Note: the PDK is modified. The flow below ran on ASAP7 with modified .lib files, in which the cells' delays, pin capacitances and power were randomly rescaled. The results are therefore not those of the original ASAP7. The other PDK files (.lef, .gds, wire RC) are unchanged.

[src/rtl/bus_initiator_pkg.sv]
// Shared types and bus geometry for the bus initiator.
// Imported by the interface, the timer and the top.
package bus_initiator_pkg;

  localparam int BUS_ADDR_W = 32;
  localparam int BUS_DATA_W = 32;
  localparam int BUS_BE_W   = 4;

  localparam logic [BUS_ADDR_W-1:0] INSTRUCTION_START = 32'hBFC00000;

  typedef enum logic [1:0] {
    IDLE,
    ISSUE,
    WAIT_DATA
  } state_e;

  function automatic logic [BUS_ADDR_W-1:0] word_align(
    input logic [BUS_ADDR_W-1:0] a
  );
    return {a[BUS_ADDR_W-1:2], 2'b00};
  endfunction

endpackage

[src/rtl/bus_initiator_if.sv]
// CPU request/response handshake plus Avalon-style bus signals.
// master = initiator view, slave = CPU and bus slave view.
interface bus_initiator_if;
  import bus_initiator_pkg::*;

  logic                  req_valid;
  logic                  req_ready;
  logic                  req_write;
  logic [BUS_ADDR_W-1:0] req_addr;
  logic [BUS_BE_W-1:0]   req_byteenable;
  logic [BUS_DATA_W-1:0] req_wdata;

  logic                  resp_valid;
  logic [BUS_DATA_W-1:0] resp_rdata;
  logic                  resp_error;

  logic [BUS_ADDR_W-1:0] address;
  logic [BUS_BE_W-1:0]   byteenable;
  logic [BUS_DATA_W-1:0] writedata;
  logic                  write;
  logic                  read;
  logic                  waitrequest;
  logic [BUS_DATA_W-1:0] readdata;

  modport master (
    input  req_valid, req_write, req_addr,
    input  req_byteenable, req_wdata,
    output req_ready,
    output resp_valid, resp_rdata, resp_error,
    output address, byteenable, writedata,
    output write, read,
    input  waitrequest, readdata
  );

  modport slave (
    output req_valid, req_write, req_addr,
    output req_byteenable, req_wdata,
    input  req_ready,
    input  resp_valid, resp_rdata, resp_error,
    input  address, byteenable, writedata,
    input  write, read,
    output waitrequest, readdata
  );

endinterface

[src/rtl/bus_wait_timer.sv]
// Loadable down-counter with clear; tc flags the last count.
// Load wins over clear, clear wins over decrement.
module bus_wait_timer #(
  parameter int W = 8
) (
  input  logic         clk,
  input  logic         reset_n,
  input  logic         clr,
  input  logic         load,
  input  logic [W-1:0] load_val,
  input  logic         dec,
  output logic         tc
);

  logic [W-1:0] cnt_q, cnt_d;

  always_comb begin
    cnt_d = cnt_q;
    if (load) begin
      cnt_d = load_val;
    end else if (clr) begin
      cnt_d = '0;
    end else if (dec && cnt_q != '0) begin
      cnt_d = cnt_q - W'(1);
    end
  end

  always_ff @(posedge clk or negedge reset_n) begin
    if (!reset_n) begin
      cnt_q <= '0;
    end else begin
      cnt_q <= cnt_d;
    end
  end

  assign tc = (cnt_q == W'(1));

endmodule

[src/rtl/bus_initiator.sv]
// Single-outstanding Avalon-style bus master for the MEM stage.
// One response per request; error on timeout or empty byteenable.
module bus_initiator
  import bus_initiator_pkg::*;
#(
  parameter int READ_LATENCY   = 1,
  parameter int TIMEOUT_CYCLES = 256
) (
  input logic             clk,
  input logic             reset_n,
  bus_initiator_if.master bif
);

  localparam int TMO_W = 16;
  localparam int LAT_W = 3;

  state_e                state_q, state_d;
  logic [BUS_ADDR_W-1:0] addr_q, addr_d;
  logic [BUS_BE_W-1:0]   be_q, be_d;
  logic [BUS_DATA_W-1:0] wdata_q, wdata_d;
  logic                  wr_q, wr_d;
  logic                  rv_q, rv_d;
  logic                  rerr_q, rerr_d;
  logic [BUS_DATA_W-1:0] rdata_q, rdata_d;

  logic tmo_load, tmo_dec, tmo_tc;
  logic lat_load, lat_dec, lat_tc;
  logic tmr_clr;

  assign tmr_clr = (state_q == IDLE);

  bus_wait_timer #(.W(TMO_W)) u_tmo (
    .clk      (clk),
    .reset_n  (reset_n),
    .clr      (tmr_clr),
    .load     (tmo_load),
    .load_val (TMO_W'(TIMEOUT_CYCLES)),
    .dec      (tmo_dec),
    .tc       (tmo_tc)
  );

  bus_wait_timer #(.W(LAT_W)) u_lat (
    .clk      (clk),
    .reset_n  (reset_n),
    .clr      (tmr_clr),
    .load     (lat_load),
    .load_val (LAT_W'(READ_LATENCY)),
    .dec      (lat_dec),
    .tc       (lat_tc)
  );

  always_comb begin
    state_d  = state_q;
    addr_d   = addr_q;
    be_d     = be_q;
    wdata_d  = wdata_q;
    wr_d     = wr_q;
    rv_d     = 1'b0;
    rerr_d   = 1'b0;
    rdata_d  = '0;
    tmo_load = 1'b0;
    tmo_dec  = 1'b0;
    lat_load = 1'b0;
    lat_dec  = 1'b0;
    unique case (state_q)
      IDLE: begin
        if (bif.req_valid) begin
          if (bif.req_byteenable == '0) begin
            rv_d   = 1'b1;
            rerr_d = 1'b1;
          end else begin
            addr_d   = word_align(bif.req_addr);
            be_d     = bif.req_byteenable;
            wdata_d  = bif.req_wdata;
            wr_d     = bif.req_write;
            tmo_load = 1'b1;
            state_d  = ISSUE;
          end
        end
      end
      ISSUE: begin
        unique case (1'b1)
          !bif.waitrequest && wr_q: begin
            rv_d    = 1'b1;
            state_d = IDLE;
          end
          !bif.waitrequest && !wr_q: begin
            lat_load = 1'b1;
            state_d  = WAIT_DATA;
          end
          bif.waitrequest && tmo_tc: begin
            rv_d    = 1'b1;
            rerr_d  = 1'b1;
            state_d = IDLE;
          end
          default: tmo_dec = 1'b1;
        endcase
      end
      WAIT_DATA: begin
        // tc marks the cycle whose closing edge carries readdata
        if (lat_tc) begin
          rv_d    = 1'b1;
          rdata_d = bif.readdata;
          state_d = IDLE;
        end else begin
          lat_dec = 1'b1;
        end
      end
      default: state_d = IDLE;
    endcase
  end

  always_ff @(posedge clk or negedge reset_n) begin
    if (!reset_n) begin
      state_q <= IDLE;
      addr_q  <= '0;
      be_q    <= '0;
      wdata_q <= '0;
      wr_q    <= 1'b0;
      rv_q    <= 1'b0;
      rerr_q  <= 1'b0;
      rdata_q <= '0;
    end else begin
      state_q <= state_d;
      addr_q  <= addr_d;
      be_q    <= be_d;
      wdata_q <= wdata_d;
      wr_q    <= wr_d;
      rv_q    <= rv_d;
      rerr_q  <= rerr_d;
      rdata_q <= rdata_d;
    end
  end

  // Strobes decode straight from state so reset drops them at once
  assign bif.req_ready  = reset_n && (state_q == IDLE);
  assign bif.read       = (state_q == ISSUE) && !wr_q;
  assign bif.write      = (state_q == ISSUE) && wr_q;
  assign bif.address    = addr_q;
  assign bif.byteenable = be_q;
  assign bif.writedata  = wdata_q;
  assign bif.resp_valid = rv_q;
  assign bif.resp_error = rerr_q;
  assign bif.resp_rdata = rdata_q;

endmodule

[src/flat_wrapper.sv]
// flat-port wrapper written by rule: the top's interface ports become plain ports
module bus_initiator_flat import bus_initiator_pkg::*;
#(
  parameter int READ_LATENCY   = 1,
  parameter int TIMEOUT_CYCLES = 256
)
  (clk, reset_n, bif_req_valid, bif_req_write, bif_req_addr, bif_req_byteenable, bif_req_wdata, bif_req_ready, bif_resp_valid, bif_resp_rdata, bif_resp_error, bif_address, bif_byteenable, bif_writedata, bif_write, bif_read, bif_waitrequest, bif_readdata);
  bus_initiator_if bif_i ();
  input logic clk;
  input logic reset_n;
  input wire logic [$bits(bif_i.req_valid)-1:0] bif_req_valid;
  input wire logic [$bits(bif_i.req_write)-1:0] bif_req_write;
  input wire logic [$bits(bif_i.req_addr)-1:0] bif_req_addr;
  input wire logic [$bits(bif_i.req_byteenable)-1:0] bif_req_byteenable;
  input wire logic [$bits(bif_i.req_wdata)-1:0] bif_req_wdata;
  output wire logic [$bits(bif_i.req_ready)-1:0] bif_req_ready;
  output wire logic [$bits(bif_i.resp_valid)-1:0] bif_resp_valid;
  output wire logic [$bits(bif_i.resp_rdata)-1:0] bif_resp_rdata;
  output wire logic [$bits(bif_i.resp_error)-1:0] bif_resp_error;
  output wire logic [$bits(bif_i.address)-1:0] bif_address;
  output wire logic [$bits(bif_i.byteenable)-1:0] bif_byteenable;
  output wire logic [$bits(bif_i.writedata)-1:0] bif_writedata;
  output wire logic [$bits(bif_i.write)-1:0] bif_write;
  output wire logic [$bits(bif_i.read)-1:0] bif_read;
  input wire logic [$bits(bif_i.waitrequest)-1:0] bif_waitrequest;
  input wire logic [$bits(bif_i.readdata)-1:0] bif_readdata;
  assign bif_i.req_valid = bif_req_valid;
  assign bif_i.req_write = bif_req_write;
  assign bif_i.req_addr = bif_req_addr;
  assign bif_i.req_byteenable = bif_req_byteenable;
  assign bif_i.req_wdata = bif_req_wdata;
  assign bif_req_ready = bif_i.req_ready;
  assign bif_resp_valid = bif_i.resp_valid;
  assign bif_resp_rdata = bif_i.resp_rdata;
  assign bif_resp_error = bif_i.resp_error;
  assign bif_address = bif_i.address;
  assign bif_byteenable = bif_i.byteenable;
  assign bif_writedata = bif_i.writedata;
  assign bif_write = bif_i.write;
  assign bif_read = bif_i.read;
  assign bif_i.waitrequest = bif_waitrequest;
  assign bif_i.readdata = bif_readdata;
  bus_initiator #(.READ_LATENCY(READ_LATENCY), .TIMEOUT_CYCLES(TIMEOUT_CYCLES)) u_core (.clk(clk), .reset_n(reset_n), .bif(bif_i));
endmodule
[config.mk]
export PLATFORM = asap7
export DESIGN_NAME = bus_initiator_flat
export DESIGN_NICKNAME = d
export VERILOG_FILES = /design/src/rtl/bus_initiator_pkg.sv /design/src/rtl/bus_initiator_if.sv /design/src/rtl/bus_wait_timer.sv /design/src/rtl/bus_initiator.sv /design/src/flat_wrapper.sv
export SDC_FILE = /design/constraint.sdc
export NUM_CORES = 1
export LEC_CHECK = 0
export ABC_AREA = 1
export BUFFER_PORTS_ARGS = -buffer_cell BUFx2_ASAP7_75t_R
export CORE_ASPECT_RATIO = 0.8
export CORE_MARGIN = 1
export CORE_UTILIZATION = 40
export CORNER = TC
export DETAILED_ROUTE_END_ITERATION = 7
export PLACE_DENSITY = 0.62
export SETUP_SLACK_MARGIN = 10.0
export SLEW_MARGIN = 30
export SYNTH_ARGS = -nofsm -noshare
export SYNTH_HDL_FRONTEND = slang
export SYNTH_HIERARCHICAL = 1
export SYNTH_MINIMUM_KEEP_SIZE = 0
export SYNTH_SLANG_ARGS = --single-unit
export TC_NLDM_LIB_FILES = /design/modified/asap7sc7p5t_AO_RVT_TT_nldm_211120.lib /design/modified/asap7sc7p5t_INVBUF_RVT_TT_nldm_220122.lib /design/modified/asap7sc7p5t_OA_RVT_TT_nldm_211120.lib /design/modified/asap7sc7p5t_SIMPLE_RVT_TT_nldm_211120.lib /design/modified/asap7sc7p5t_SEQ_RVT_TT_nldm_220123.lib
[constraint.sdc]
# times in ps, capacitances in fF
create_clock -name clk -period 840 [get_ports clk]
set_clock_uncertainty 10 [all_clocks]
set_input_delay 252 -clock clk [delete_from_list [all_inputs] [get_ports clk]]
set_output_delay 252 -clock clk [all_outputs]
set_load 0.5 [all_outputs]
[asap7_excerpts/config.mk]
# From asap7/config.mk (excerpt)
# The design's config.mk overrides what is set with ?=.
export DONT_USE_CELLS          = *x1p*_ASAP7* *xp*_ASAP7*
export DONT_USE_CELLS          += SDF* ICG*
export MIN_ROUTING_LAYER       ?= M2
export MIN_CLK_ROUTING_LAYER   ?= M4
export MAX_ROUTING_LAYER       ?= M7
[asap7_excerpts/tech.lef]
# From asap7/lef/asap7_tech_1x_201209.lef (excerpt)
LAYER M1
  TYPE ROUTING ;
  DIRECTION VERTICAL ;
  PITCH 0.036 ;
  WIDTH 0.018 ;
END M1
LAYER M2
  TYPE ROUTING ;
  DIRECTION HORIZONTAL ;
  WIDTH 0.018 ;
  PITCH 0.045 0.036 ;
END M2
LAYER M3
  TYPE ROUTING ;
  DIRECTION VERTICAL ;
  PITCH 0.036 ;
  WIDTH 0.018 ;
END M3
LAYER M4
  TYPE ROUTING ;
  DIRECTION HORIZONTAL ;
  PITCH 0.048 ;
  WIDTH 0.024 ;
END M4
LAYER M5
  TYPE ROUTING ;
  DIRECTION VERTICAL ;
  PITCH 0.048 ;
  WIDTH 0.024 ;
END M5
LAYER M6
  TYPE ROUTING ;
  DIRECTION HORIZONTAL ;
  PITCH 0.064 ;
  WIDTH 0.032 ;
END M6
LAYER M7
  TYPE ROUTING ;
  DIRECTION VERTICAL ;
  PITCH 0.064 ;
  WIDTH 0.032 ;
  TYPE ROUTING ;
  DIRECTION VERTICAL ;
END M7
# From asap7/lef/asap7sc7p5t_28_R_1x_220121a.lef (excerpt)
SITE asap7sc7p5t
  CLASS CORE ;
  SIZE 0.054 BY 0.270 ;
END asap7sc7p5t
[asap7_excerpts/setRC.tcl]
# From asap7/setRC.tcl (excerpt)
# Resistance in kohm and capacitance in fF, per um of wire. Final timing uses extracted values instead.
set_layer_rc -layer M2 -resistance 4.62311E-02 -capacitance 1.84542E-01
set_layer_rc -layer M3 -resistance 3.63251E-02 -capacitance 1.53955E-01
set_layer_rc -layer M4 -resistance 2.03083E-02 -capacitance 1.89434E-01
set_layer_rc -layer M5 -resistance 1.93005E-02 -capacitance 1.71593E-01
set_layer_rc -layer M6 -resistance 1.18619E-02 -capacitance 1.76146E-01
set_layer_rc -layer M7 -resistance 1.25311E-02 -capacitance 1.47030E-01
set_wire_rc -signal -resistance 3.23151E-02 -capacitance 1.73323E-01
set_wire_rc -clock -resistance 5.13971E-02 -capacitance 1.44549E-01
[asap7_excerpts/modified/cells.lib]
/* Modified .lib (not the original ASAP7 values) */
/* Excerpt of the modified library that the flow read. It holds, for a selection of cell families,
   the type with the most total area after synthesis of run 1. It also covers part of the worst
   setup path after layout of run 1. Delay tables are given for some arcs of that path, cut to the
   rows and columns near its slews and loads. The other tables are samples, cut to their first index
   points. All files have the units and conditions of the first. Everything else is left out. */
/* /design/modified/asap7sc7p5t_AO_RVT_TT_nldm_211120.lib (modified) */
library (asap7sc7p5t_AO_RVT_TT_nldm_211120) {
  delay_model : table_lookup;
  capacitive_load_unit (1,ff);
  leakage_power_unit : "1pW";
  time_unit : "1ps";
  voltage_unit : "1V";
  input_threshold_pct_fall : 50;
  input_threshold_pct_rise : 50;
  nom_voltage : 0.7;
  output_threshold_pct_fall : 50;
  output_threshold_pct_rise : 50;
  slew_lower_threshold_pct_fall : 10;
  slew_lower_threshold_pct_rise : 10;
  slew_upper_threshold_pct_fall : 90;
  slew_upper_threshold_pct_rise : 90;
  lu_table_template (delay_template_7x7_x1) {
    variable_1 : input_net_transition;
    variable_2 : total_output_net_capacitance;
  }
  cell (AOI21x1_ASAP7_75t_R) {
    area : 0.11664;
    leakage_power () {
      value : 340.25;
    }
    pin (Y) {
      direction : output;
      function : "(!A1 * !B) + (!A2 * !B)";
      timing () {
        related_pin : "A1";
        timing_sense : negative_unate;
        timing_type : combinational;
        cell_rise (delay_template_7x7_x1) {
          index_1 ("5, 10, 20");
          index_2 ("0.36, 0.72, 1.44");
          values ( \
            "4.60543, 5.46671, 7.12163", \
            "5.30841, 6.16151, 7.82634", \
            "6.35729, 7.38427, 9.23434" \
          );
        }
      }
    }
    pin (A1) {
      direction : input;
      capacitance : 1.56865;
      rise_capacitance : 1.54935;
      fall_capacitance : 1.56865;
    }
    pin (A2) {
      direction : input;
      capacitance : 1.35824;
      rise_capacitance : 1.35824;
      fall_capacitance : 1.35708;
    }
    pin (B) {
      direction : input;
      capacitance : 1.59946;
      rise_capacitance : 1.59946;
      fall_capacitance : 1.59668;
    }
  }
}
/* /design/modified/asap7sc7p5t_INVBUF_RVT_TT_nldm_220122.lib (modified) */
library (asap7sc7p5t_INVBUF_RVT_TT_nldm_211120) {
  lu_table_template (delay_template_7x7_x1) {
    variable_1 : input_net_transition;
    variable_2 : total_output_net_capacitance;
  }
  power_lut_template (power_template_7x7_x1) {
    variable_1 : input_transition_time;
    variable_2 : total_output_net_capacitance;
  }
  cell (BUFx2_ASAP7_75t_R) {
    area : 0.0729;
    leakage_power () {
      value : 208.732;
    }
    pin (Y) {
      direction : output;
      function : "A";
      timing () {
        related_pin : "A";
        timing_sense : positive_unate;
        timing_type : combinational;
        cell_fall (delay_template_7x7_x1) {
          index_1 ("5, 10");
          index_2 ("1.44, 2.88, 5.76");
          values ( \
            "12.0049, 13.9865, 17.4073", \
            "13.1003, 15.0961, 18.5173" \
          );
        }
      }
    }
    pin (A) {
      direction : input;
      capacitance : 0.758676;
      rise_capacitance : 0.758676;
      fall_capacitance : 0.758607;
    }
  }
  cell (BUFx3_ASAP7_75t_R) {
    area : 0.08748;
    pin (Y) {
      direction : output;
      function : "A";
      timing () {
        related_pin : "A";
        timing_sense : positive_unate;
        timing_type : combinational;
        cell_fall (delay_template_7x7_x1) {
          index_1 ("5, 10");
          index_2 ("11.52, 23.04, 46.08, 92.16");
          values ( \
            "19.029, 27.2771, 43.5635, 76.0337", \
            "20.1475, 28.4008, 44.6976, 77.1765" \
          );
        }
      }
    }
    pin (A) {
      direction : input;
      capacitance : 0.894018;
      rise_capacitance : 0.894018;
      fall_capacitance : 0.893984;
    }
  }
  cell (INVx1_ASAP7_75t_R) {
    area : 0.04374;
    leakage_power () {
      value : 102.829;
    }
    pin (Y) {
      direction : output;
      function : "!A";
      timing () {
        related_pin : "A";
        timing_sense : negative_unate;
        timing_type : combinational;
        cell_fall (delay_template_7x7_x1) {
          index_1 ("10, 20, 40");
          index_2 ("0.72, 1.44");
          values ( \
            "4.0879, 5.38459", \
            "5.35623, 7.08838", \
            "7.03257, 9.44598" \
          );
        }
      }
      internal_power () {
        related_pin : "A";
        rise_power (power_template_7x7_x1) {
          index_1 ("5, 10");
          index_2 ("0.72, 1.44, 2.88");
          values ( \
            "0.127655, 0.130995, 0.133251", \
            "0.122049, 0.1252, 0.126165" \
          );
        }
      }
    }
    pin (A) {
      direction : input;
      capacitance : 0.712917;
      rise_capacitance : 0.712917;
      fall_capacitance : 0.712594;
    }
  }
}
/* /design/modified/asap7sc7p5t_OA_RVT_TT_nldm_211120.lib (modified) */
library (asap7sc7p5t_OA_RVT_TT_nldm_211120) {
  lu_table_template (delay_template_7x7_x1) {
    variable_1 : input_net_transition;
    variable_2 : total_output_net_capacitance;
  }
  power_lut_template (power_template_7x7_x1) {
    variable_1 : input_transition_time;
    variable_2 : total_output_net_capacitance;
  }
  cell (OAI21x1_ASAP7_75t_R) {
    area : 0.11664;
    leakage_power () {
      value : 357.217;
    }
    pin (Y) {
      direction : output;
      function : "(!A1 * !A2) + (!B)";
      timing () {
        related_pin : "A1";
        timing_sense : negative_unate;
        timing_type : combinational;
        cell_rise (delay_template_7x7_x1) {
          index_1 ("5, 10, 20");
          index_2 ("0.72, 1.44");
          values ( \
            "5.37243, 6.85433", \
            "6.16127, 7.65804", \
            "7.7975, 9.37196" \
          );
        }
      }
      internal_power () {
        related_pin : "B";
        when : "(!A1 * A2)";
        rise_power (power_template_7x7_x1) {
          index_1 ("5, 10");
          index_2 ("0.72, 1.44");
          values ( \
            "0.238011, 0.240568", \
            "0.231078, 0.235708" \
          );
        }
      }
    }
    pin (A1) {
      direction : input;
      capacitance : 1.14577;
      rise_capacitance : 1.14577;
      fall_capacitance : 1.12996;
    }
    pin (A2) {
      direction : input;
      capacitance : 0.981072;
      rise_capacitance : 0.981072;
      fall_capacitance : 0.980995;
    }
    pin (B) {
      direction : input;
      capacitance : 1.28821;
      rise_capacitance : 1.28601;
      fall_capacitance : 1.28821;
    }
  }
}
/* /design/modified/asap7sc7p5t_SIMPLE_RVT_TT_nldm_211120.lib (modified) */
library (asap7sc7p5t_SIMPLE_RVT_TT_nldm_211120) {
  lu_table_template (delay_template_7x7_x1) {
    variable_1 : input_net_transition;
    variable_2 : total_output_net_capacitance;
  }
  cell (NAND2x1_ASAP7_75t_R) {
    area : 0.08748;
    leakage_power () {
      value : 227.176;
    }
    pin (Y) {
      direction : output;
      function : "(!A) + (!B)";
      timing () {
        related_pin : "A";
        timing_sense : negative_unate;
        timing_type : combinational;
        cell_rise (delay_template_7x7_x1) {
          index_1 ("20, 40, 80");
          index_2 ("0.72, 1.44");
          values ( \
            "12.2855, 14.6285", \
            "16.6386, 19.7498", \
            "22.7691, 27.181" \
          );
        }
      }
    }
    pin (A) {
      direction : input;
      capacitance : 1.19812;
      rise_capacitance : 1.19812;
      fall_capacitance : 1.1543;
    }
    pin (B) {
      direction : input;
      capacitance : 1.1983;
      rise_capacitance : 1.1965;
      fall_capacitance : 1.1983;
    }
  }
  cell (NOR2x1_ASAP7_75t_R) {
    area : 0.08748;
    leakage_power () {
      value : 118.991;
    }
    pin (Y) {
      direction : output;
      function : "(!A * !B)";
      timing () {
        related_pin : "A";
        timing_sense : negative_unate;
        timing_type : combinational;
        cell_rise (delay_template_7x7_x1) {
          index_1 ("5, 10");
          index_2 ("0.72, 1.44");
          values ( \
            "7.50189, 9.76969", \
            "8.71725, 11.003" \
          );
        }
      }
    }
    pin (A) {
      direction : input;
      capacitance : 1.38188;
      rise_capacitance : 1.32997;
      fall_capacitance : 1.38188;
    }
    pin (B) {
      direction : input;
      capacitance : 1.40371;
      rise_capacitance : 1.40371;
      fall_capacitance : 1.4003;
    }
  }
  cell (OR3x1_ASAP7_75t_R) {
    area : 0.08748;
    leakage_power () {
      value : 160.034;
    }
    pin (Y) {
      direction : output;
      function : "(A) + (B) + (C)";
      timing () {
        related_pin : "A";
        timing_sense : positive_unate;
        timing_type : combinational;
        cell_rise (delay_template_7x7_x1) {
          index_1 ("5, 10");
          index_2 ("0.72, 1.44, 2.88");
          values ( \
            "7.45063, 9.1644, 12.4212", \
            "8.38902, 10.0995, 13.3615" \
          );
        }
      }
    }
    pin (A) {
      direction : input;
      capacitance : 0.709811;
      rise_capacitance : 0.709811;
      fall_capacitance : 0.707294;
    }
    pin (B) {
      direction : input;
      capacitance : 0.663674;
      rise_capacitance : 0.650092;
      fall_capacitance : 0.663674;
    }
    pin (C) {
      direction : input;
      capacitance : 0.664018;
      rise_capacitance : 0.649168;
      fall_capacitance : 0.664018;
    }
  }
  cell (TIEHIx1_ASAP7_75t_R) {
    area : 0.04374;
    leakage_power () {
      value : 2.271;
    }
    pin (H) {
      direction : output;
      function : "1";
    }
  }
  cell (XOR2x2_ASAP7_75t_R) {
    area : 0.16038;
    leakage_power () {
      value : 701.134;
    }
    pin (Y) {
      direction : output;
      function : "(A * !B) + (!A * B)";
      timing () {
        related_pin : "A";
        timing_sense : positive_unate;
        timing_type : combinational;
        when : "!B";
        cell_rise (delay_template_7x7_x1) {
          index_1 ("5, 10, 20");
          index_2 ("1.44, 2.88");
          values ( \
            "14.1104, 16.5034", \
            "14.8493, 17.2407", \
            "16.2194, 18.5997" \
          );
        }
      }
    }
    pin (A) {
      direction : input;
      capacitance : 0.90242;
      rise_capacitance : 0.822364;
      fall_capacitance : 0.90242;
    }
    pin (B) {
      direction : input;
      capacitance : 0.95259;
      rise_capacitance : 0.95259;
      fall_capacitance : 0.94505;
    }
  }
}
/* /design/modified/asap7sc7p5t_SEQ_RVT_TT_nldm_220123.lib (modified) */
library (asap7sc7p5t_SEQ_RVT_TT_nldm_220123) {
  lu_table_template (delay_template_7x7) {
    variable_1 : input_net_transition;
    variable_2 : total_output_net_capacitance;
  }
  power_lut_template (passive_power_template_7x1) {
    variable_1 : input_transition_time;
  }
  cell (DFFASRHQNx1_ASAP7_75t_R) {
    area : 0.37908;
    leakage_power () {
      value : 403.977;
    }
    pin (QN) {
      direction : output;
      function : "IQN";
      timing () {
        related_pin : "CLK";
        timing_sense : non_unate;
        timing_type : rising_edge;
        cell_rise (delay_template_7x7) {
          index_1 ("5, 10");
          index_2 ("0.72, 1.44");
          values ( \
            "34.3616, 37.8366", \
            "35.5172, 38.9911" \
          );
        }
      }
    }
    pin (CLK) {
      direction : input;
      capacitance : 0.536963;
      rise_capacitance : 0.536963;
      fall_capacitance : 0.534871;
      internal_power () {
        when : "(!D * !RESETN * !SETN * !QN)";
        rise_power (passive_power_template_7x1) {
          index_1 ("5, 10, 20");
          values ( \
            "0.170889, 0.169029, 0.165906" \
          );
        }
      }
    }
    pin (D) {
      direction : input;
      capacitance : 0.651548;
      rise_capacitance : 0.651548;
      fall_capacitance : 0.648156;
    }
    pin (RESETN) {
      direction : input;
      capacitance : 0.858156;
      rise_capacitance : 0.858156;
      fall_capacitance : 0.855296;
    }
    pin (SETN) {
      direction : input;
      capacitance : 1.25216;
      rise_capacitance : 1.2496;
      fall_capacitance : 1.25216;
    }
    ff (IQN,IQNN) {
      clear : "!SETN";
      clocked_on : "CLK";
      next_state : "!D";
      preset : "!RESETN";
    }
  }
}
Results with the modified .lib:
* Use of the excerpt's cells after synthesis of run 1
** Instances and area
- DFFASRHQNx1 :: count 122, total area 46.248 µm²
- OAI21x1 :: count 165, total area 19.246 µm²
- INVx1 :: count 245, total area 10.716 µm²
- NAND2x1 :: count 59, total area 5.161 µm²
- OR3x1 :: count 38, total area 3.324 µm²
- BUFx2 :: count 23, total area 1.677 µm²
- NOR2x1 :: count 6, total area 0.525 µm²
- AOI21x1 :: count 4, total area 0.467 µm²
- BUFx3 :: count 5, total area 0.437 µm²
- XOR2x2 :: count 2, total area 0.321 µm²
- TIEHIx1 :: count 3, total area 0.131 µm²
- types not in the excerpt (19) :: count 63, total area 7.275 µm²
- total :: count 735, total area 95.528 µm²

* Cell delays on the worst setup path of the routed design of run 1
With extracted wires. A load is pins plus wire; the timer also models wire resistance, so a delay can differ from the table's value at that load.
** Launch
- Path kind :: input port to output port
- Arrival at the input port :: 252.0 ps
** Arcs
- BUFx3 :: pins A -> Y, transitions fall -> fall, input wire delay 0.1 ps, input transition 0.2 ps, fanout 32, load 35.24 fF, cell delay 27.5 ps, arrival at the output 279.6 ps
- NAND2x1 :: pins A -> Y, transitions fall -> rise, input wire delay 10.3 ps, input transition 69.5 ps, fanout 1, load 1.36 fF, cell delay 24.7 ps, arrival at the output 314.6 ps
- INVx1 :: pins A -> Y, transitions rise -> fall, input wire delay 0.2 ps, input transition 25.1 ps, fanout 1, load 0.80 fF, cell delay 6.0 ps, arrival at the output 320.8 ps
- BUFx2 :: pins A -> Y, transitions fall -> fall, input wire delay 0.0 ps, input transition 6.3 ps, fanout 1, load 0.80 fF, cell delay 11.4 ps, arrival at the output 332.2 ps
** At the end point
- Arrival time :: 332.3 ps
- Data required time :: 578.0 ps
- Slack :: 245.7 ps

Results with the modified .lib:
==> impl_metrics.json, run 1 <==
{
  "grt_use_total_pct": 8.15,
  "ff2ff_setup_slack_ps": 456,
  "gr-total-overflow": 0,
  "root_buffer": "BUFx4",
  "cts_resized": 0,
  "switchingPower_mw": 0.398,
  "dpl.hpwl_mm": 1.47,
  "fin_crit_sh_pct": 70.8,
  "reg2reg_depth": 8,
  "clock_power_share_pct": 22.3,
  "internal_power_mw": 0.342,
  "diodes": 0,
  "crit_arrival_ps": 332,
  "drtIter0Drc": 90,
  "peakVddDrop_mv": 2.08,
  "powerDensity_mw_per_mm2": 6020,
  "vias": 6788,
  "worst_slack_ps": 246,
  "wl_per_cell_um": 1.68,
  "p_sw_share_pct": 53.8,
  "layout.nets": 1175,
  "postCtsSetupRepairBufs": 0,
  "min_path_cells": 3,
  "max_freq_ghz": 1.68,
  "synthTopCellsByArea": "DFFASRHQNx1 48%, OAI21x1 20%, INVx1 11%",
  "hold_violations": 0,
  "slew_viol_final": 0,
  "design.core.area_um2": 233,
  "fin_crit_ps": 594,
  "grt_max_degree": 93,
  "drt_first_pass_iters": 4,
  "cts_sinks": 122,
  "gp_congestion": 0.543,
  "finish.utilization_pct": 52.8,
  "placed_area_um2": 117,
  "multi_input_area_um2": 35.2,
  "fillers": 1338,
  "regArea_um2": 46.2,
  "chipWidth_um": 19.3,
  "drc": 0,
  "power_frac_seq_pct": 24.8,
  "clock_latency_ps": 60,
  "grt_pass1_wl_mm": 3.14,
  "yosysUniqueCellTypes": 30,
  "start_util_pct": 41.1,
  "maxSlewHeadroom_pct": 55.1,
  "ctsHoldBuffers": 0,
  "min_path_type": "flip-flop to flip-flop",
  "synth_top_cell_by_area": "DFFASRHQNx1",
  "port-buffer-count": 205,
  "rows": 50,
  "cts-htree-levels": 4,
  "r2r_start": "u_core/state_q[1]$_DFFE_PN0P_",
  "die_y_um": 15.8,
  "cellLeakagePower_nw": 148,
  "ys_seq_area_share_pct": 48.4,
  "worstMarginPinSlew_ps": 144,
  "layout_common_cells": "246 x INVx1, 204 x BUFx2, 165 x OAI21x1, 124 x TIEHIx1, 122 x DFFASRHQNx1",
  "clkTransAtPathRegs_ps": 11,
  "ys_ff_latch": 122,
  "hold_end": "u_core/bif.writedata[0]$_DFFE_PN0P_",
  "cp.required_ps": 578,
  "ys_warn_count": 35,
  "tns_ps": 0,
  "hold_start": "u_core/bif.writedata[0]$_DFFE_PN0P_",
  "rsz0062_at_grt": "false",
  "syn_inst": 735,
  "num_io_pins": 210,
  "drive_above_1_share_pct": 26.1,
  "worstSetupPathType": "input pin to output port",
  "dp_slack_ps": 244,
  "timing.rr.end": "u_core/u_tmo/cnt_q[1]$_DFFE_PN0P_",
  "finalSetupViolCount": 0,
  "status": "finished clean",
  "synth_area_per_cell_um2": 0.130,
  "detail-route-antenna-nets": 0,
  "area_delta_synth_final_pct": 28.6,
  "final_area_um2": 123,
  "endpoint_kind": "output port",
  "cts_buffer_depth": 2,
  "final_common_cell": "INVx1",
  "fin_total_pwr_mw": 0.739,
  "cts_tree": "built",
  "grt_pass1_vias": 6354,
  "max_cap_violations": 0,
  "numCtsBuffers": 17,
  "routed_wl_mm": 1.99,
  "design.die.area_um2": 305,
  "worst_setup_path_start_kind": "input pin",
  "synthesis.area_um2": 95.5,
  "routed_via_density": 5.74,
  "synth_top_area_share_pct": 48.4,
  "critPathMaxFanout": 32,
  "comb_power_share_pct": 52.9
}
## state kept, by name, indices dropped and copies added, names as in the netlist
name,count
u_core/wr_q,1
u_core/bif.address,30
u_core/bif.resp_valid,1
u_core/state_q,2
u_core/u_tmo/cnt_q,16
u_core/bif.writedata,32
u_core/bif.byteenable,4
u_core/bif.resp_rdata,32
u_core/bif.resp_error,1
u_core/u_lat/cnt_q,3
## metal layers
| layer | wire length, um | GRT usage (%) | vias up |
|---|---|---|---|
| M2 | 808 | 19.8 | 3550 |
| M1 | - | - | 2706 |
| M5 | 97 | 3.05 | 0 |
| M6 | 0 | 0 | 0 |
| M3 | 824 | 13.9 | 423 |
| M4 | 258 | 3.85 | 109 |
| M7 | 0 | 0 | - |
## cells in the mapped netlist (all sizes together)
cell       count
OAI21        165
AO32           1
INV          251
OA21           6
BUF           32
OAI22          5
AO21           5
OA31           3
OR4            1
TIELO          1
OR2           20
NOR2           8
XOR2           2
AO22           2
DFFASRHQN    122
AOI22          3
AOI21          4
OR3           38
TIEHI          3
NAND3          1
NAND2         62
## layout make-up
class / instances / area share, %
Clock inverter: 13 / 1.55
Timing Repair Buffer: 209 / 12.5
Tap cell: 100 / 2.37
Sequential cell: 122 / 37.6
Clock buffer: 19 / 3.12
Inverter: 251 / 9.03
Multi-Input combinational cell: 326 / 28.7
Tie cell: 143 / 5.09
## worst max-delay path, cell delays in order
cell and delay, ps:
BUFx3 28, NAND2x1 25, INVx1 6, BUFx2 11
## how the worst max path moves through the flow
stage / end / startpoint / slack (ps) / depth (start not counted)
2_1_floorplan: bif_req_ready / reset_n / 315 / 2
3_5_place_dp: bif_req_ready / reset_n / 244 / 4
5_1_grt: bif_req_ready / reset_n / 237 / 4
6_report: bif_req_ready / reset_n / 246 / 4
4_1_cts: bif_req_ready / reset_n / 244 / 4
3_3_place_gp: bif_req_ready / reset_n / 245 / 4
## per-stage QoR
step,cells,hold WS (ps)
after floorplan,874,27.0
after global placement,1151,27.6
after detailed placement,1151,27.8
after CTS,1183,27.5
after global routing,1183,28.3
final,1183,27.3
## power groups by stage
stage / registers [mW] / logic (mW) / clock network, mW
2_1_floorplan: 0.182 / 0.317 / 0
3_3_place_gp: 0.185 / 0.391 / 0
3_5_place_dp: 0.185 / 0.394 / 0
4_1_cts: 0.184 / 0.394 / 0.167
5_1_grt: 0.187 / 0.416 / 0.173
6_report: 0.183 / 0.391 / 0.165
## cells by family (layout without fill, tap and decap cells)
| family | Yosys count | count (layout) | share of synthesized area [%] |
|---|---|---|---|
| buffers and inverters | 283 | 492 | 14.5 |
| AOI/OAI and AO/OA | 194 | 194 | 24.0 |
| and+or+nand+nor | 130 | 130 | 12.5 |
| DFF | 122 | 122 | 48.4 |
| other | 4 | 143 | 0.183 |
| xor gates and xnor gates | 2 | 2 | 0.336 |
Power figures use the tool's default switching activity.
==> run 2, diff against run 1 <==
==> constraint.sdc (replaced) <==
# times in ps, capacitances in fF
create_clock -name clk -period 570 [get_ports clk]
set_clock_uncertainty 10 [all_clocks]
set_input_delay 171 -clock clk [delete_from_list [all_inputs] [get_ports clk]]
set_output_delay 171 -clock clk [all_outputs]
set_load 0.5 [all_outputs]
Results with the modified .lib:
==> run 2 against run 1 <==
Global-route usage hardly changed. Non-clock buffer count is 2 higher. Combinational power is 50% higher. Critical path type unchanged. Largest power group unchanged.
==> impl_metrics.json, run 2 (synthesis gave the netlist of run 1 again) <==
{
  "status": "finished clean",
  "critPathMaxFanout": 14,
  "final_area_um2": 124,
  "min_path_type": "flip-flop to flip-flop",
  "fin_crit_ps": 410,
  "cts-htree-levels": 4,
  "reg2reg_depth": 9,
  "tns_ps": 0,
  "wl_m4_um": 233,
  "rsz0062_at_grt": "false",
  "diodes": 0,
  "maxSlewHeadroom_pct": 53.0,
  "crit_arrival_ps": 229,
  "root_buffer": "BUFx4",
  "grt_use_total_pct": 8.13,
  "max_freq_ghz": 2.44,
  "wl_per_cell_um": 1.69,
  "min_path_cells": 3,
  "drc": 0,
  "wl_m3_um": 842,
  "rows": 50,
  "clkTransAtPathRegs_ps": 11,
  "clock_latency_ps": 60,
  "layout.cells.non_filler": 1185,
  "slew_viol_final": 0,
  "num_io_pins": 210,
  "max_cap_violations": 0,
  "final_common_cell": "INVx1",
  "area_delta_synth_final_pct": 29.5,
  "design.core.area_um2": 233,
  "postCtsSetupRepairBufs": 0,
  "layout.nets": 1177,
  "worst_setup_path_start_kind": "input pin",
  "dp_slack_ps": 122,
  "cellLeakagePower_nw": 151,
  "port-buffer-count": 205,
  "gr-total-overflow": 0,
  "fin_crit_sh_pct": 71.9,
  "routed_wl_mm": 2.01,
  "dp_cells": 1152,
  "worstMarginPinSlew_ps": 150,
  "detail-route-antenna-nets": 0,
  "chipWidth_um": 19.3,
  "wl_m2_um": 830,
  "grt_pass1_wl_mm": 3.16,
  "cts_sinks": 122,
  "worstSetupPathType": "input pin to output port",
  "finish.utilization_pct": 53.2,
  "worst_slack_ps": 160,
  "r2r_start": "u_core/state_q[1]$_DFFE_PN0P_",
  "drtIter0Drc": 95,
  "ctsHoldBuffers": 0,
  "gp_congestion": 0.544,
  "hold_slack_ps": 27.5,
  "finalSetupViolCount": 0,
  "drive_above_1_share_pct": 26.3,
  "hold_start": "u_core/bif.address[2]$_DFFE_PN0P_",
  "grt_max_degree": 69,
  "hold_violations": 0,
  "routed_via_density": 5.74,
  "dpl.hpwl_mm": 1.46,
  "grt_pass1_vias": 6307,
  "vias": 6798,
  "peakVddDrop_mv": 2.98,
  "hold_end": "u_core/bif.address[2]$_DFFE_PN0P_",
  "ff2ff_setup_slack_ps": 272,
  "endpoint_kind": "output port",
  "cp.required_ps": 389,
  "die_y_um": 15.8,
  "fin_total_pwr_mw": 1.11,
  "cts_buffer_depth": 2,
  "cts_tree": "built",
  "design.die.area_um2": 305,
  "numCtsBuffers": 17,
  "start_util_pct": 41.1,
  "cts_resized": 0,
  "layout_common_cells": "246 x INVx1, 204 x BUFx2, 165 x OAI21x1, 124 x TIEHIx1, 122 x DFFASRHQNx1",
  "drt_first_pass_iters": 4,
  "powerDensity_mw_per_mm2": 9000,
  "timing.rr.end": "u_core/u_tmo/cnt_q[15]$_DFFE_PN0P_",
  "placed_area_um2": 117
}
[run 2: cell type report]
type	count	area [um2]
Fill cell	1340	109
Inverter	251	11.1
Timing Repair Buffer	211	16.0
Sequential cell	122	46.2
Tap cell	100	2.92
Clock inverter	11	1.53
Multi-Input combinational cell	326	35.2
Tie cell	143	6.25
Clock buffer	21	4.51
[run 2: report_power, final]
group | leakage, nW | internal (mW) | switching, mW | total [mW]
sequential | 27.4 | 0.220 | 0.0505 | 0.270
combinational | 110 | 0.191 | 0.395 | 0.585
clock | 13.2 | 0.114 | 0.144 | 0.258
total | 151 | 0.525 | 0.589 | 1.11
[run 2: worst max-delay path: stages]
cell	delay (ps)
BUFx3	18
NAND2x1	17
INVx1	5
BUFx2	11
[run 2: worst max path at each step]
stage	startpoint	depth (start not counted)	endpoint
after floorplan	bif_req_byteenable[2]	13	u_core/u_tmo/cnt_q[0]$_DFFE_PN0P_
after global placement	bif_req_byteenable[2]	10	u_core/u_tmo/cnt_q[11]$_DFFE_PN0P_
after detailed placement	bif_req_byteenable[2]	10	u_core/u_tmo/cnt_q[15]$_DFFE_PN0P_
after CTS	reset_n	4	bif_req_ready
after global routing	reset_n	4	bif_req_ready
final	reset_n	4	bif_req_ready
[run 2: layer usage]
| layer | up-vias | GRT usage, % | part of all wire (%) |
|---|---|---|---|
| M2 | 3590 | 19.8 | 41 |
| M4 | 110 | 3.75 | 12 |
| M3 | 388 | 13.9 | 42 |
| M7 | - | 0 | 0 |
| M1 | 2710 | - | - |
| M6 | 0 | 0 | 0 |
| M5 | 0 | 2.98 | 4.9 |
==> run 3, diff against run 2 <==
--- a/config.mk
+++ b/config.mk
@@ -5,14 +5,14 @@
 export SDC_FILE = /design/constraint.sdc
 export NUM_CORES = 1
 export LEC_CHECK = 0
-export ABC_AREA = 1
+export ABC_AREA = 0
 export BUFFER_PORTS_ARGS = -buffer_cell BUFx2_ASAP7_75t_R
 export CORE_ASPECT_RATIO = 0.8
 export CORE_MARGIN = 1
 export CORE_UTILIZATION = 40
 export CORNER = TC
 export DETAILED_ROUTE_END_ITERATION = 7
-export PLACE_DENSITY = 0.62
+export PLACE_DENSITY = 0.63
 export SETUP_SLACK_MARGIN = 10.0
 export SLEW_MARGIN = 30
 export SYNTH_ARGS = -nofsm -noshare
==> constraint.sdc (replaced) <==
# times in ps, capacitances in fF
create_clock -name clk -period 420 [get_ports clk]
set_clock_uncertainty 10 [all_clocks]
set_input_delay 126 -clock clk [delete_from_list [all_inputs] [get_ports clk]]
set_output_delay 126 -clock clk [all_outputs]
set_load 0.5 [all_outputs]
Results with the modified .lib:
==> run 3 against run 2 <==
Clock power is 36% higher. Combinational power is 14% higher. First-iteration DRC count is 69% higher. Utilization is 1.1 points higher. Area after synthesis is 11% lower. Die area is 10% lower. Flip-flop and latch count stayed put. Synthesized cell count is 22% lower. Clock-buffer cell count is 4 higher. Sequential power is 37% higher. Hold slack better by 4.6 ps. Critical path depth is 1 lower. Critical path type unchanged. Largest cell class unchanged. Highest routed layer unchanged.
==> impl_metrics.json, run 3 <==
{
  "layout_common_cells": "204 x BUFx2, 124 x TIEHIx1, 123 x INVx1, 122 x DFFASRHQNx1, 78 x AND3x1",
  "worst_setup_path_start_kind": "input pin",
  "gp_congestion": 0.548,
  "crit_arrival_ps": 197,
  "max_cap_violations": 0,
  "min_path_type": "flip-flop to flip-flop",
  "wl_m2_um": 793,
  "status": "finished clean",
  "p_sw_share_pct": 45.8,
  "worst_slack_ps": 86.9,
  "dp_slack_ps": 87.8,
  "drive_above_1_share_pct": 36.3,
  "routed_via_density": 6.16,
  "crit_chain": "BUFx3 > AND3x1 > BUFx2",
  "routed_wl_mm": 1.89,
  "dpl.hpwl_mm": 1.35,
  "fin_total_pwr_mw": 1.39,
  "design.core.area_um2": 206,
  "clock_latency_ps": 59,
  "tns_ps": 0,
  "switchingPower_mw": 0.635,
  "synthesis.area_um2": 84.7,
  "synth.most_common_cell": "INVx1",
  "slew_viol_final": 0,
  "comb_power_share_pct": 48.0,
  "power_frac_seq_pct": 26.7,
  "gr-total-overflow": 0,
  "design.die.area_um2": 274,
  "drtIter0Drc": 161,
  "wl_per_cell_um": 1.85,
  "numCtsBuffers": 17,
  "port-buffer-count": 205,
  "grt_max_degree": 70,
  "root_buffer": "BUFx4",
  "final_common_cell": "BUFx2",
  "internal_power_mw": 0.752,
  "hold_violations": 0,
  "cts_resized": 0,
  "ys_ff_latch": 122,
  "powerDensity_mw_per_mm2": 12400,
  "chipWidth_um": 18.3,
  "crit_family": "buffers and inverters",
  "endpoint_kind": "output port",
  "synth_top_cell_by_area": "DFFASRHQNx1",
  "cts_buffer_depth": 2,
  "wl_m3_um": 780,
  "cpMaxStageDelayCell": "AND3x1",
  "fillers": 1153,
  "start_util_pct": 41.2,
  "path_buf_inv": 2,
  "critical_path.max_stage_delay_ps": 28,
  "cts_sinks": 122,
  "fin_crit_ps": 333,
  "ys.flop_type": "DFFASRHQNx1",
  "worstSetupPathType": "input pin to output port",
  "worstMarginPinSlew_ps": 190,
  "ys_warn_count": 35,
  "grt_pass1_vias": 5661,
  "syn_inst": 576,
  "die_y_um": 15.0,
  "drc": 0,
  "synthTopCellsByArea": "DFFASRHQNx1 55%, AND3x1 8.1%, AO21x1 6.8%",
  "rsz0062_at_grt": "false",
  "synthArstFlopShare_pct": 100,
  "ctsHoldBuffers": 0,
  "cp.required_ps": 284,
  "ys_seq_area_share_pct": 54.6,
  "max_freq_ghz": 3.00,
  "fin_crit_sh_pct": 79.3,
  "drt_first_pass_iters": 4,
  "detail-route-antenna-nets": 0,
  "cts_tree": "built",
  "critPathMaxFanout": 21,
  "maxSlewHeadroom_pct": 40.8,
  "layout.nets": 1022,
  "yosysUniqueCellTypes": 40,
  "clkTransAtPathRegs_ps": 12,
  "synth_area_per_cell_um2": 0.147,
  "finalSetupViolCount": 0,
  "grt_use_total_pct": 8.41,
  "cellLeakagePower_nw": 136,
  "synth_top_area_share_pct": 54.6,
  "num_io_pins": 210,
  "wl_m4_um": 206,
  "synth_common_cells": "123 x INVx1, 122 x DFFASRHQNx1, 78 x AND3x1",
  "peakVddDrop_mv": 4.49,
  "postCtsSetupRepairBufs": 0,
  "grt_pass1_wl_mm": 2.96,
  "diodes": 0,
  "area_delta_synth_final_pct": 31.8,
  "rows": 47,
  "clock_power_share_pct": 25.4,
  "vias": 6305,
  "cts-htree-levels": 4
}
[run 3: logic make-up (layout without fill, tap and decap cells)]
family / count (synthesis) / after routing / synth area share (%)
flip-flops: 122 / 122 / 54.6
AO/OA/AOI/OAI: 121 / 121 / 14.4
XOR/XNOR: 5 / 5 / 0.965
AND/OR/NAND/NOR: 167 / 167 / 18.7
other: 4 / 147 / 0.207
buffers and inverters: 157 / 367 / 11.1
[run 3: cell type report]
cell class              instances  area [um2]  share of cell area, %
flip-flops and latches        122        46.2                   41.4
multi-input cells             293        28.9                   25.9
repair buffers                213        15.7                   14.0
tie cells                     147        6.43                   5.76
inverters                     123        5.38                   4.82
clock buffers                  25        5.29                   4.74
well taps                      94        2.74                   2.46
clock inverters                 6       0.991                  0.888
[run 3: path summary, 6_finish.rpt]
kind / slack [ps] / end / start / cells after the start
setup / recovery: 87 / bif_req_ready / reset_n / 3
min in group asynchronous: 59 / u_core/bif.writedata[20]$_DFFE_PN0P_ / reset_n / 1
hold / removal: 32 / u_core/bif.address[11]$_DFFE_PN0P_ / u_core/bif.address[11]$_DFFE_PN0P_ / 2
hold reg to reg: 32 / u_core/bif.address[11]$_DFFE_PN0P_ / u_core/bif.address[11]$_DFFE_PN0P_ / 2
setup reg to reg: 102 / u_core/u_tmo/cnt_q[13]$_DFFE_PN0P_ / u_core/u_tmo/cnt_q[8]$_DFFE_PN0P_ / 9
max in group asynchronous: 242 / u_core/bif.writedata[9]$_DFFE_PN0P_ / reset_n / 2
[run 3: per-layer routing]
metal  vias up  part of all wire (%)  GRT usage (%)
M2        3393                    42           20.8
M1        2392                     -              -
M3         414                    41           13.8
M4         106                    11           4.00
M6           0                     0              0
M5           0                   6.0           3.44
M7           -                     0              0
[run 3: power groups by stage]
stage | Combinational, mW | Clock (mW) | Sequential (mW)
after global routing | 0.703 | 0.368 | 0.377
after CTS | 0.670 | 0.357 | 0.371
after floorplan | 0.540 | 0 | 0.361
after detailed placement | 0.668 | 0 | 0.372
after global placement | 0.665 | 0 | 0.371
final | 0.665 | 0.352 | 0.370
[run 3: metrics by stage]
stage | cells | area, um2 | hold slack (ps) | util, %
finish | 1023 | 112 | 32.2 | 54.3
global route | 1023 | 112 | 33.0 | 54.3
CTS | 1023 | 112 | 32.4 | 54.3
detailed placement | 992 | 105 | 32.4 | 51.2
global placement | 992 | 105 | 32.4 | 51.2
floorplan | 719 | 90.9 | 31.4 | -
[run 3: tightest hold or removal path: cells and delay by family (launching register included)]
kind                   cells  cell delay, ps
buffers and inverters      1               5
AO/OA/AOI/OAI              1              11
flip-flops                 1              35
